===== src/rtl/wb_req_slice.sv =====
// wb_req_slice: pipelined Wishbone request slice with a two-entry skid buffer
// that registers STB and payload; terminations and read data pass straight through.
module wb_req_slice #(
  parameter int ADR_WIDTH  = 16,
  parameter int DAT_WIDTH  = 16,
  parameter int SEL_WIDTH  = 2,
  parameter int TGA_WIDTH  = 1,
  parameter int TGC_WIDTH  = 1,
  parameter int TGRD_WIDTH = 1,
  parameter int TGWD_WIDTH = 1
) (
  input  logic                  clk_i,
  input  logic                  async_rst_i,
  input  logic                  sync_rst_i,
  input  logic                  itf_cyc_i,
  input  logic                  itf_stb_i,
  input  logic                  itf_we_i,
  input  logic                  itf_lock_i,
  input  logic [SEL_WIDTH-1:0]  itf_sel_i,
  input  logic [ADR_WIDTH-1:0]  itf_adr_i,
  input  logic [DAT_WIDTH-1:0]  itf_dat_i,
  input  logic [TGA_WIDTH-1:0]  itf_tga_i,
  input  logic [TGC_WIDTH-1:0]  itf_tgc_i,
  input  logic [TGWD_WIDTH-1:0] itf_tgd_i,
  output logic                  itf_ack_o,
  output logic                  itf_err_o,
  output logic                  itf_rty_o,
  output logic                  itf_stall_o,
  output logic [DAT_WIDTH-1:0]  itf_dat_o,
  output logic [TGRD_WIDTH-1:0] itf_tgd_o,
  output logic                  tgt_cyc_o,
  output logic                  tgt_stb_o,
  output logic                  tgt_we_o,
  output logic                  tgt_lock_o,
  output logic [SEL_WIDTH-1:0]  tgt_sel_o,
  output logic [ADR_WIDTH-1:0]  tgt_adr_o,
  output logic [DAT_WIDTH-1:0]  tgt_dat_o,
  output logic [TGA_WIDTH-1:0]  tgt_tga_o,
  output logic [TGC_WIDTH-1:0]  tgt_tgc_o,
  output logic [TGWD_WIDTH-1:0] tgt_tgd_o,
  input  logic                  tgt_ack_i,
  input  logic                  tgt_err_i,
  input  logic                  tgt_rty_i,
  input  logic                  tgt_stall_i,
  input  logic [DAT_WIDTH-1:0]  tgt_dat_i,
  input  logic [TGRD_WIDTH-1:0] tgt_tgd_i
);
  localparam int PW = 1 + SEL_WIDTH + ADR_WIDTH + DAT_WIDTH + TGA_WIDTH + TGC_WIDTH + TGWD_WIDTH;
  typedef enum logic [1:0] {EMPTY = 2'b00, ONE = 2'b01, FULL = 2'b10} state_t;
  state_t state;
  logic [PW-1:0] m, s, in_p;
  logic acc, take, rst;
  assign in_p = {itf_we_i, itf_sel_i, itf_adr_i, itf_dat_i, itf_tga_i, itf_tgc_i, itf_tgd_i};
  assign {tgt_we_o, tgt_sel_o, tgt_adr_o, tgt_dat_o, tgt_tga_o, tgt_tgc_o, tgt_tgd_o} = m;
  assign rst         = async_rst_i | sync_rst_i;
  assign itf_stall_o = state == FULL;
  assign tgt_stb_o   = (state != EMPTY) & itf_cyc_i;
  assign tgt_cyc_o   = itf_cyc_i & ~rst;
  assign tgt_lock_o  = itf_lock_i & itf_cyc_i & ~rst;
  assign acc         = itf_cyc_i & itf_stb_i & ~itf_stall_o;
  assign take        = tgt_stb_o & ~tgt_stall_i;
  assign itf_ack_o   = tgt_ack_i;
  assign itf_err_o   = tgt_err_i;
  assign itf_rty_o   = tgt_rty_i;
  assign itf_dat_o   = tgt_dat_i;
  assign itf_tgd_o   = tgt_tgd_i;
  // Dropping CYC discards anything buffered; payload is kept but no longer strobed.
  always_ff @(posedge clk_i or posedge async_rst_i) begin
    if (async_rst_i) begin
      state <= EMPTY;
      m     <= '0;
      s     <= '0;
    end else if (sync_rst_i) begin
      state <= EMPTY;
      m     <= '0;
      s     <= '0;
    end else if (!itf_cyc_i) begin
      state <= EMPTY;
    end else begin
      case (state)
        EMPTY: if (acc) begin
          m     <= in_p;
          state <= ONE;
        end
        ONE: begin
          if (acc && take) m <= in_p;
          if (acc && !take) s <= in_p;
          state <= (acc && !take) ? FULL : (!acc && take) ? EMPTY : ONE;
        end
        FULL: if (take) begin
          m     <= s;
          state <= ONE;
        end
        default: state <= EMPTY;
      endcase
    end
  end
endmodule


===== config.mk =====
export PLATFORM = asap7
export DESIGN_NAME = wb_req_slice
export DESIGN_NICKNAME = d
export VERILOG_FILES = /design/src/rtl/wb_req_slice.sv
export SDC_FILE = /design/constraint.sdc
export NUM_CORES = 1
export LEC_CHECK = 0
export BUFFER_PORTS_ARGS = -buffer_cell BUFx2_ASAP7_75t_R
export CELL_PAD_IN_SITES_DETAIL_PLACEMENT = 1
export CELL_PAD_IN_SITES_GLOBAL_PLACEMENT = 2
export CORE_MARGIN = 1.2
export CORE_UTILIZATION = 38
export CORNER = BC
export DETAILED_ROUTE_END_ITERATION = 8
export HOLD_SLACK_MARGIN = 5.0
export PLACE_DENSITY_LB_ADDON = 0.08
export SYNTH_ARGS = -nofsm -noshare
export SYNTH_HDL_FRONTEND = slang
export SYNTH_SLANG_ARGS = --single-unit

===== constraint.sdc =====
# times in ps, capacitances in fF
create_clock -name clk_i -period 898 [get_ports clk_i]
set_input_delay 179.6 -clock clk_i [delete_from_list [all_inputs] [get_ports clk_i]]
set_output_delay 179.6 -clock clk_i [all_outputs]
set_load 0.5 [all_outputs]

Word level (Yosys, flattened, before mapping)
Index checks and enable logic that the tools add are counted.

storage, ports and cells
  memories = 0
  latch bits = 0
  word-level logic and storage cells = 52
  ROM bits = 0
  bits of input ports = 65
  RAM bits = 0
  output and inout bits = 62
  register bits = 78

operators by class
  multiplexer cells = 17
  $lt $le $gt $ge = 0
  div/mod/pow operators = 0
  add/subtract/negate cells = 0
  shift-type cells = 0
  bitwise gates (word level) = 11
  equal/unequal tests = 7
  reduce and logical (&&, ||, !) cells = 14
  $mul = 0

operators with widths
  cell                count
  $mux 38             9
  $pmux 38 s3         1
  $mux 2              5
  $reduce_bool 2->1   4
  $and 1x1->1         7
  $ne 3x3->1 const B  2
  $pmux 2 s3          1
  $reduce_and 5->1    1
  $ne 4x3->1 const B  1
  $ne 4x4->1 const B  1
  $reduce_bool 4->1   1
  $logic_and 1x1->1   3
  $ne 3x2->1 const B  1
  $not 1->1           3
  $reduce_and 3->1    1
  $eq 2x1->1 const B  1
  $eq 2x2->1 const B  1
  $logic_not 1->1     2
  $logic_not 2->1     1
  $reduce_and 2->1    1
  $mux 1              1
  $or 1x1->1          1

Depth between registers and ports, before layout
Gate-level depths: netlist of the first run.

  depth in word-level cells = 10
  mapped depth = 7
  mapped depth without buffers = 4

Worst setup path after synthesis of the first run
Ideal clock, no wire load.

  path kind = input to output
  start = in async_rst_i
  end = out tgt_lock_o
  data arrival time = 397.7 ps
  path slack = 320.7 ps
  stages = 3
  required time = 718.4 ps
  buffers on the path = 0
  cell sequence = INVx1 > AND3x1 > AND2x2

between the ends
  word-level cells in the longest chain between the ends = 3

ends and longest elaborated chain
  item         line  text
  from (decl)  13    input logic async_rst_i,
  $or 1x1->1   55    assign rst = async_rst_i | sync_rst_i;
  $not 1->1    59    assign tgt_lock_o = itf_lock_i & itf_cyc_i & ~rst;
  $and 1x1->1  59
  to (decl)    34    output logic tgt_lock_o,

Every way passes these cells.

Worst setup path after layout of the first run
Ends and elaborated chain as after synthesis.

==> metrics.cfg, run 1 <==
[layout]
drive_above_1_share_pct = 20.2
finalNonFillerCells = 684
fillers = 1102
area_growth_pct = 14.4
nets = 651
diodes = 0

[setup_path]
critPathKind = input port to primary output
cp.arrival_ps = 309
cp_max_fo = 39
cp-end-kind = primary output
start_kind = input port
cp.required_ps = 718
r2r_slack_ps = 430
r2r_end = m[14]
ff2ff_path_depth = 4
rr_startpoint = state[1]

[yosys]
yosys.cell_types.count = 23
syn_inst = 474
yosysSeqAreaShare_pct = 45.6
ys_warn_count = 1
synth-seq-cells = 78
syn_avg_cell_area_sq_um = 0.137
synth_area_sq_um = 64.9

[timing]
fin_crit_ps = 489
hold_ws_ps = 46.3
worst_pin_slew_ps = 229
grt_setup_unrepaired = false
hold_viol = 0
finalSetupViolations = 0
skew_ps = 2.83
slew_headroom_pct = 28.5
fin_tns_setup_ps = 0
drv_slew = 0
fmax_ghz = 2.05
period_share_pct = 54.4

[detailed_routing]
drt_wl_total_microns = 1540
vias = 4758
drt_iter0_markers = 129
antenna_left = 0
drc_errors = 0
vias_per_cell = 6.96
dr.pass1.iters = 3
wire_per_inst_microns = 2.25

[pwr]
leakage_nw = 29.7
p_sw_share_pct = 33.4
internal_power_uw = 154
p_seq_share_pct = 40.5
power.switching_uw = 77.4
finalPower_uw = 232
power_density_nw_per_um2 = 3120
vdd_drop_max_uv = 777
clkPwrFrac_pct = 38.7
combinationalPowerShare_pct = 20.8

[grt]
grt_pass1_wl_microns = 2480
grt_pass1_vias = 4680
grt_max_degree = 55
track_usage_pct = 7.95
overflow = 0

[clock_network]
cts_root_buffer = BUFx4
postCtsSetupBuffers = 0
cts_resized = 0
ctsHoldBuffers = 0
cts_tree = built
ctsHtreeMaxLevel = 3
clock_sinks = 78
ctsLongestPathBuffers = 2
numCtsBuffers = 9
path_clk_slew_ps = 17
clock_latency_ps = 48

[outcome]
status = finished clean

[die]
die_h_microns = 15.5
initial_utilization_pct = 39.3
num_rows = 47
ioPinCount = 127
fp.dieW_microns = 15.5
die_area_sq_um = 239
core_sq_um = 165

[worst_hold_path]
hold_path_end = m[19]
hp-class = register to register
holdCritStartpoint = m[19]
hold_path_depth = 2

[placed_design]
port_buffers = 86
dp_hpwl_microns = 968
placed_cells = 669
gp_congestion = 0.525

[job]
drv_cap = 0

-- logic make-up after synthesis --
family	Yosys count	synth area share, %
simple gates	90	13.2
buf+inv	147	13.6
flops	78	45.6
other cells	1	0.0674
compound gates	158	27.5
-- cell usage in the layout (no fill, tap or decap), drive strengths merged --
cell,instances
AND4,1
NAND2,2
DFFASRHQN,78
INV,81
BUF,105
OR4,38
OR3,39
AOI21,1
AND3,2
NOR2,1
NOR3,1
AND2,4
AO21,38
OAI21,76
OA21,2
OA211,3
TIEHI,78
AO22,38
AND5,2
-- flip-flops by register name, summed over array words and instances (netlist names) --
register,cells
m,38
s,38
state,2
-- power by group through the flow --
stage / Sequential [mW] / Combinational [mW] / Clock [mW]
after floorplan: 0.0953 / 0.0361 / 0
after global placement: 0.0961 / 0.0484 / 0
after detailed placement: 0.0962 / 0.0487 / 0
after CTS: 0.0939 / 0.0488 / 0.0915
after global routing: 0.0941 / 0.0515 / 0.0950
final: 0.0938 / 0.0482 / 0.0897
-- Yosys cell counts --
master / count / area, sq um
NOR2x1: 1 / 0.0875
NAND2x1: 2 / 0.175
TIEHIx1: 1 / 0.0437
OAI21x1: 76 / 8.86
BUFx2: 54 / 3.94
INVx2: 3 / 0.175
AO22x1: 38 / 4.99
BUFx3: 6 / 0.525
AND5x1: 2 / 0.233
AND2x2: 4 / 0.350
OR3x1: 39 / 3.41
AND3x1: 2 / 0.175
BUFx4f: 3 / 0.350
DFFASRHQNx1: 78 / 29.6
AOI21x1: 1 / 0.117
AND4x1: 1 / 0.102
NOR3x1: 1 / 0.160
OA21x2: 2 / 0.204
OR4x1: 38 / 3.88
BUFx6f: 3 / 0.437
AO21x1: 38 / 3.32
INVx1: 78 / 3.41
OA211x2: 3 / 0.350
-- worst max path at each step --
| stage | slack, ps | to | cells past startpoint | from |
|---|---|---|---|---|
| after floorplan | 321 | tgt_lock_o | 3 | async_rst_i |
| after global placement | 383 | m[30] | 5 | tgt_stall_i |
| after detailed placement | 381 | m[3] | 5 | tgt_stall_i |
| after CTS | 409 | tgt_lock_o | 5 | async_rst_i |
| after global routing | 402 | tgt_lock_o | 5 | async_rst_i |
| final | 409 | tgt_lock_o | 5 | async_rst_i |
-- stage by stage --
stage,setup slack (ps),util (%),area (sq um)
6_report,409,44.9,74.2
5_1_grt,402,44.9,74.2
4_1_cts,409,44.9,74.2
3_5_place_dp,381,43.9,72.5
3_3_place_gp,383,43.9,72.5
2_1_floorplan,321,-,68.2
-- per-layer routing --
layer / global-route usage [%] / up-vias / wire length (microns)
M4: 2.37 / 95 / 102
M7: 0 / - / 0
M2: 18.4 / 2674 / 641
M3: 15.1 / 243 / 721
M1: - / 1746 / -
M6: 0 / 0 / 0
M5: 3.21 / 0 / 76
-- worst max-delay path, cell delays in order --
cell	delay, ps
BUFx2	12
INVx2	49
AND3x1	30
AND2x2	17
BUFx2	12
-- final cells by class --
type                       count  area, sq um  area share, %
clock buffer                  15         1.72           2.32
sequential                    78         29.6           39.8
inverter                      81         3.60           4.85
tap                           94         2.74           3.69
timing repair buffer          90         6.62           8.92
multi-input combinational    248         26.6           35.8
tie                           78         3.41           4.60
Note: power is estimated with default switching activity, not from simulation.
==> inputs of run 2 (changes only) <==
- CORE_UTILIZATION: 38 -> 32
- clock period: 898 -> 430 ps (I/O delays scaled with it)
==> metrics.cfg, run 2 (synthesized netlist as in run 1, its figures left out) <==
[detailed_routing]
drt_wl_total_microns = 1640  ; +6.0%
wire_per_inst_microns = 2.35  ; +4.1%
drc_errors = 0  ; unchanged
vias = 4817  ; +1.2%
drt_iter0_markers = 116  ; -10%
antenna_left = 0  ; unchanged
dr.pass1.iters = 2  ; -1
vias_per_cell = 6.91  ; -0.65%

[setup_path]
critPathKind = register to primary output
cp.required_ps = 344  ; -374 ps
worst-path-stages = 4  ; -1
worstPathBufferInverterCount = 3  ; unchanged
cp-startpoint = state[1]
rr_startpoint = state[0]
crit_path_cell_trace = BUFx6f -> INVx2 -> AND2x2 -> BUFx2
cp_max_fo = 80  ; +110%
start_kind = register
critPathSlowestCell = DFFASRHQNx1
cp.arrival_ps = 198  ; -111 ps
cp-end-kind = primary output
ff2ff_path_depth = 4  ; unchanged
crit_family = buffers and inverters
slowest_delay_ps = 46  ; -4 ps

[die]
ioPinCount = 127  ; unchanged
die_h_microns = 16.6  ; +7.6%
core_sq_um = 199  ; +20%
num_rows = 52  ; +11%
initial_utilization_pct = 32.7  ; -6.6 points
fp.dieW_microns = 16.6  ; +7.6%
die_area_sq_um = 277  ; +16%

[timing]
skew_ps = 2.66  ; -0.165 ps
hold_viol = 0  ; unchanged
finalSetupViolations = 0  ; unchanged
fin_tns_setup_ps = 0  ; unchanged
fmax_ghz = 3.52
drv_slew = 0  ; unchanged
fin_crit_ps = 284
period_share_pct = 66.1
grt_setup_unrepaired = false
worst_pin_slew_ps = 180  ; -48.7 ps
slew_headroom_pct = 43.7  ; +15 points

[clock_network]
numCtsBuffers = 9  ; unchanged
postCtsSetupBuffers = 0  ; unchanged
cts_tree = built
ctsHtreeMaxLevel = 3  ; unchanged
ctsHoldBuffers = 0  ; unchanged
cts_root_buffer = BUFx4
ctsLongestPathBuffers = 2  ; unchanged
cts_resized = 0  ; unchanged
clock_sinks = 78  ; unchanged
clock_latency_ps = 47  ; about the same
path_clk_slew_ps = 18  ; about the same

[grt]
grt_pass1_vias = 4765  ; +1.8%
grt_pass1_wl_microns = 2570  ; +3.8%
track_usage_pct = 7.24  ; -0.72 points
grt_max_degree = 81  ; +47%
overflow = 0  ; unchanged

[job]
drv_cap = 0  ; unchanged

[layout]
largestRegisters = m: 38 flops, s: 38 flops, state: 2 flops
final_cell_mix = BUFx2, DFFASRHQNx1, TIEHIx1, INVx1, OAI21x1
diodes = 0  ; unchanged
fillers = 1260  ; +14%
area_growth_pct = 15.6
drive_above_1_share_pct = 20.6  ; +0.40 points
nets = 655  ; +0.61%
layout_commonest_cell = BUFx2

[pwr]
vdd_drop_max_uv = 1640  ; +110%
p_sw_share_pct = 33.3  ; -0.051 points
leakage_nw = 30.3  ; +2.0%
power.switching_uw = 163  ; +110%
power_density_nw_per_um2 = 6520  ; +110%
internal_power_uw = 326  ; +110%
clkPwrFrac_pct = 39.0  ; +0.3 points
p_seq_share_pct = 39.9  ; -0.6 points
finalPower_uw = 488  ; +110%
combinationalPowerShare_pct = 21.1  ; +0.3 points

[placed_design]
dp_hpwl_microns = 1010  ; +4.8%
port_buffers = 86  ; unchanged
gp_congestion = 0.528  ; +0.51%

[worst_hold_path]
hp-class = register to register
holdCritStartpoint = m[21]
hold_path_depth = 2  ; unchanged

[outcome]
status = finished clean

-- run 2: cell count changes in the layout (fill, tap and decap cells not counted), sizes merged --
cell  previous run  this run
BUF            105       108
-- run 2: metal layers --
metal  global-route usage, %  vias to the layer above  wire (microns)
M4                      2.28                       90             115
M2                      16.8                     2736             680
M3                      13.7                      230             760
M6                     0.112                        0               2
M7                         0                        -               0
M1                         -                     1753               -
M5                      2.83                        8              75
-- run 2: power by group through the flow --
stage | Sequential [mW] | Clock, mW | Combinational (mW)
after floorplan | 0.199 | 0 | 0.0755
after global placement | 0.200 | 0 | 0.104
after detailed placement | 0.200 | 0 | 0.104
after CTS | 0.195 | 0.194 | 0.105
after global routing | 0.196 | 0.201 | 0.110
final | 0.195 | 0.190 | 0.103
-- run 2: final cells by class --
cell class                 count  area, sq um  share of cell area, %
sequential                    78         29.6                   39.4
multi-input combinational    248         26.6                   35.4
timing repair buffer          94         7.09                   9.45
inverter                      81         3.60                   4.80
tie                           78         3.41                   4.55
tap                          104         3.03                   4.05
clock buffer                  14         1.71                   2.28
-- run 2: worst paths after layout --
check                                    to  slack (ps)
max in group asynchronous             m[16]         325
worst max register to register        s[17]         152
worst min-delay path                  m[21]          46
worst min register to register        m[21]          46
worst max-delay path            itf_stall_o         146
min in group asynchronous             s[29]          61
-- run 2: through the flow --
step / hold WS [ps] / setup WS [ps] / util (%) / instance area [sq um] / std cells
floorplan: 44.7 / 39.9 / - / 68.2 / 551
CTS: 46.4 / 130 / 37.7 / 75.0 / 697
global placement: 45.7 / 87.6 / 36.9 / 73.2 / 683
finish: 46.0 / 146 / 37.7 / 75.0 / 697
detailed placement: 46.2 / 89.2 / 36.9 / 73.2 / 683
global route: 47.7 / 130 / 37.7 / 75.0 / 697
-- run 2: tightest hold or removal path, cell delays in order, from the launching register on --
cell	delay, ps
DFFASRHQNx1	41
OR4x1	13
OAI21x1	5
==> inputs of run 3 (changes only) <==
- clock period: 430 -> 250 ps (I/O delays scaled with it)
==> metrics.cfg, run 3 (synthesized netlist as in run 1, its figures left out) <==
[outcome]
status = finished clean

[setup_path]
cp.required_ps = 200  ; -144 ps
critPathKind = register to primary output
worst-path-stages = 4  ; unchanged
cp.arrival_ps = 187  ; -12 ps
cp_max_fo = 39  ; -51%
crit_path_cell_trace = INVx2 -> BUFx6f -> OA21x2 -> BUFx2
slowest_delay_ps = 58  ; +12 ps
start_kind = register
ff2ff_path_depth = 5  ; +1
critPathSlowestCell = DFFASRHQNx1
worstPathBufferInverterCount = 3  ; unchanged
cp-end-kind = primary output
crit_family = flip-flops

[layout]
diodes = 0  ; unchanged
drive_above_1_share_pct = 21.5  ; +0.93 points
design_area_sq_um = 75.7  ; +0.95%
layout_commonest_cell = BUFx2
area_growth_pct = 16.7
nets = 661  ; +0.92%
final_cell_mix = BUFx2, DFFASRHQNx1, TIEHIx1, INVx1, OAI21x1
largestRegisters = m: 38 flops, s: 38 flops, state: 2 flops

[timing]
skew_ps = 2.84  ; +0.183 ps
drv_slew = 0  ; unchanged
fin_crit_ps = 237
hold_viol = 0  ; unchanged
fin_tns_setup_ps = 0  ; unchanged
slew_headroom_pct = 58.4  ; +15 points
worst_pin_slew_ps = 133  ; -47.0 ps
grt_setup_unrepaired = false
finalSetupViolations = 0  ; unchanged
fmax_ghz = 4.22
period_share_pct = 94.7

[grt]
track_usage_pct = 7.28  ; +0.050 points
grt_max_degree = 79  ; -2.5%
grt_pass1_wl_microns = 2580  ; +0.39%
grt_pass1_vias = 4791  ; +0.55%
overflow = 0  ; unchanged

[clock_network]
ctsLongestPathBuffers = 2  ; unchanged
cts_tree = built
clock_latency_ps = 47  ; about the same
ctsHoldBuffers = 0  ; unchanged
ctsHtreeMaxLevel = 3  ; unchanged
cts_resized = 0  ; unchanged
postCtsSetupBuffers = 0  ; unchanged
clock_sinks = 78  ; unchanged
path_clk_slew_ps = 18  ; about the same
cts_root_buffer = BUFx4
numCtsBuffers = 9  ; unchanged

[detailed_routing]
vias_per_cell = 6.87  ; -0.60%
wire_per_inst_microns = 2.32  ; -1.1%
vias = 4836  ; +0.39%
drt_iter0_markers = 105  ; -9.5%
dr.pass1.iters = 2  ; unchanged
antenna_left = 0  ; unchanged
drt_wl_total_microns = 1630  ; about the same
drc_errors = 0  ; unchanged

[placed_design]
port_buffers = 86  ; unchanged
gp_congestion = 0.522  ; -1.2%
dp_hpwl_microns = 1050  ; +3.8%
placed_area_sq_um = 73.9  ; +0.96%

[worst_hold_path]
hp-class = input port to register
hold_path_depth = 2  ; unchanged

[die]
ioPinCount = 127  ; unchanged
initial_utilization_pct = 32.7  ; unchanged
num_rows = 52  ; unchanged
fp.dieW_microns = 16.6  ; unchanged
core_sq_um = 199  ; unchanged
die_area_sq_um = 277  ; unchanged
die_h_microns = 16.6  ; unchanged

[pwr]
power_density_nw_per_um2 = 11100  ; +70%
leakage_nw = 31.0  ; +2.4%
vdd_drop_max_uv = 2570  ; +56%

[job]
drv_cap = 0  ; unchanged

-- run 3: cell count changes in the layout (fill, tap and decap cells not counted), sizes merged --
| cell | change |
|---|---|
| BUF | +7 |
-- run 3: final timing paths --
kind	startpoint	slack, ps	endpoint
max reg2reg	state[1]	36	m[11]
max in group asynchronous	async_rst_i	182	m[8]
min	itf_dat_i[10]	16	s[13]
min reg2reg	m[1]	46	m[1]
min in group asynchronous	async_rst_i	22	s[30]
max	state[0]	13	tgt_stb_o
-- run 3: routing by layer --
layer,GRT usage (%),up-vias,wire [microns]
M3,14.5,210,800
M1,-,1766,-
M7,0,-,0
M4,2.03,86,102
M6,0.135,0,2
M2,16.8,2764,674
M5,2.17,10,55
-- run 3: through the flow --
step	utilization, %	total power, mW	cells	setup slack, ps	hold WS, ps
6_report	38.1	0.838	704	13.3	16.2
5_1_grt	38.1	0.875	704	2.35	13.1
4_1_cts	38.1	0.849	704	7.98	14.0
3_5_place_dp	37.2	0.526	689	32.2	45.9
3_3_place_gp	37.2	0.525	689	34.1	45.9
2_1_floorplan	-	0.472	551	20.6	44.7
-- run 3: layout make-up --
class,count,area (sq um)
timing repair buffer,100,7.79
multi-input combinational,248,26.6
inverter,81,3.60
tie,78,3.41
tap,104,3.03
fill,1212,123
clock buffer,15,1.72
sequential,78,29.6
-- run 3: power by group --
group	leakage, nW	total (mW)	switching (mW)	internal [mW]
Sequential	8.15	0.336	0.0146	0.321
Clock	1.35	0.323	0.159	0.164
Combinational	21.5	0.179	0.107	0.0724
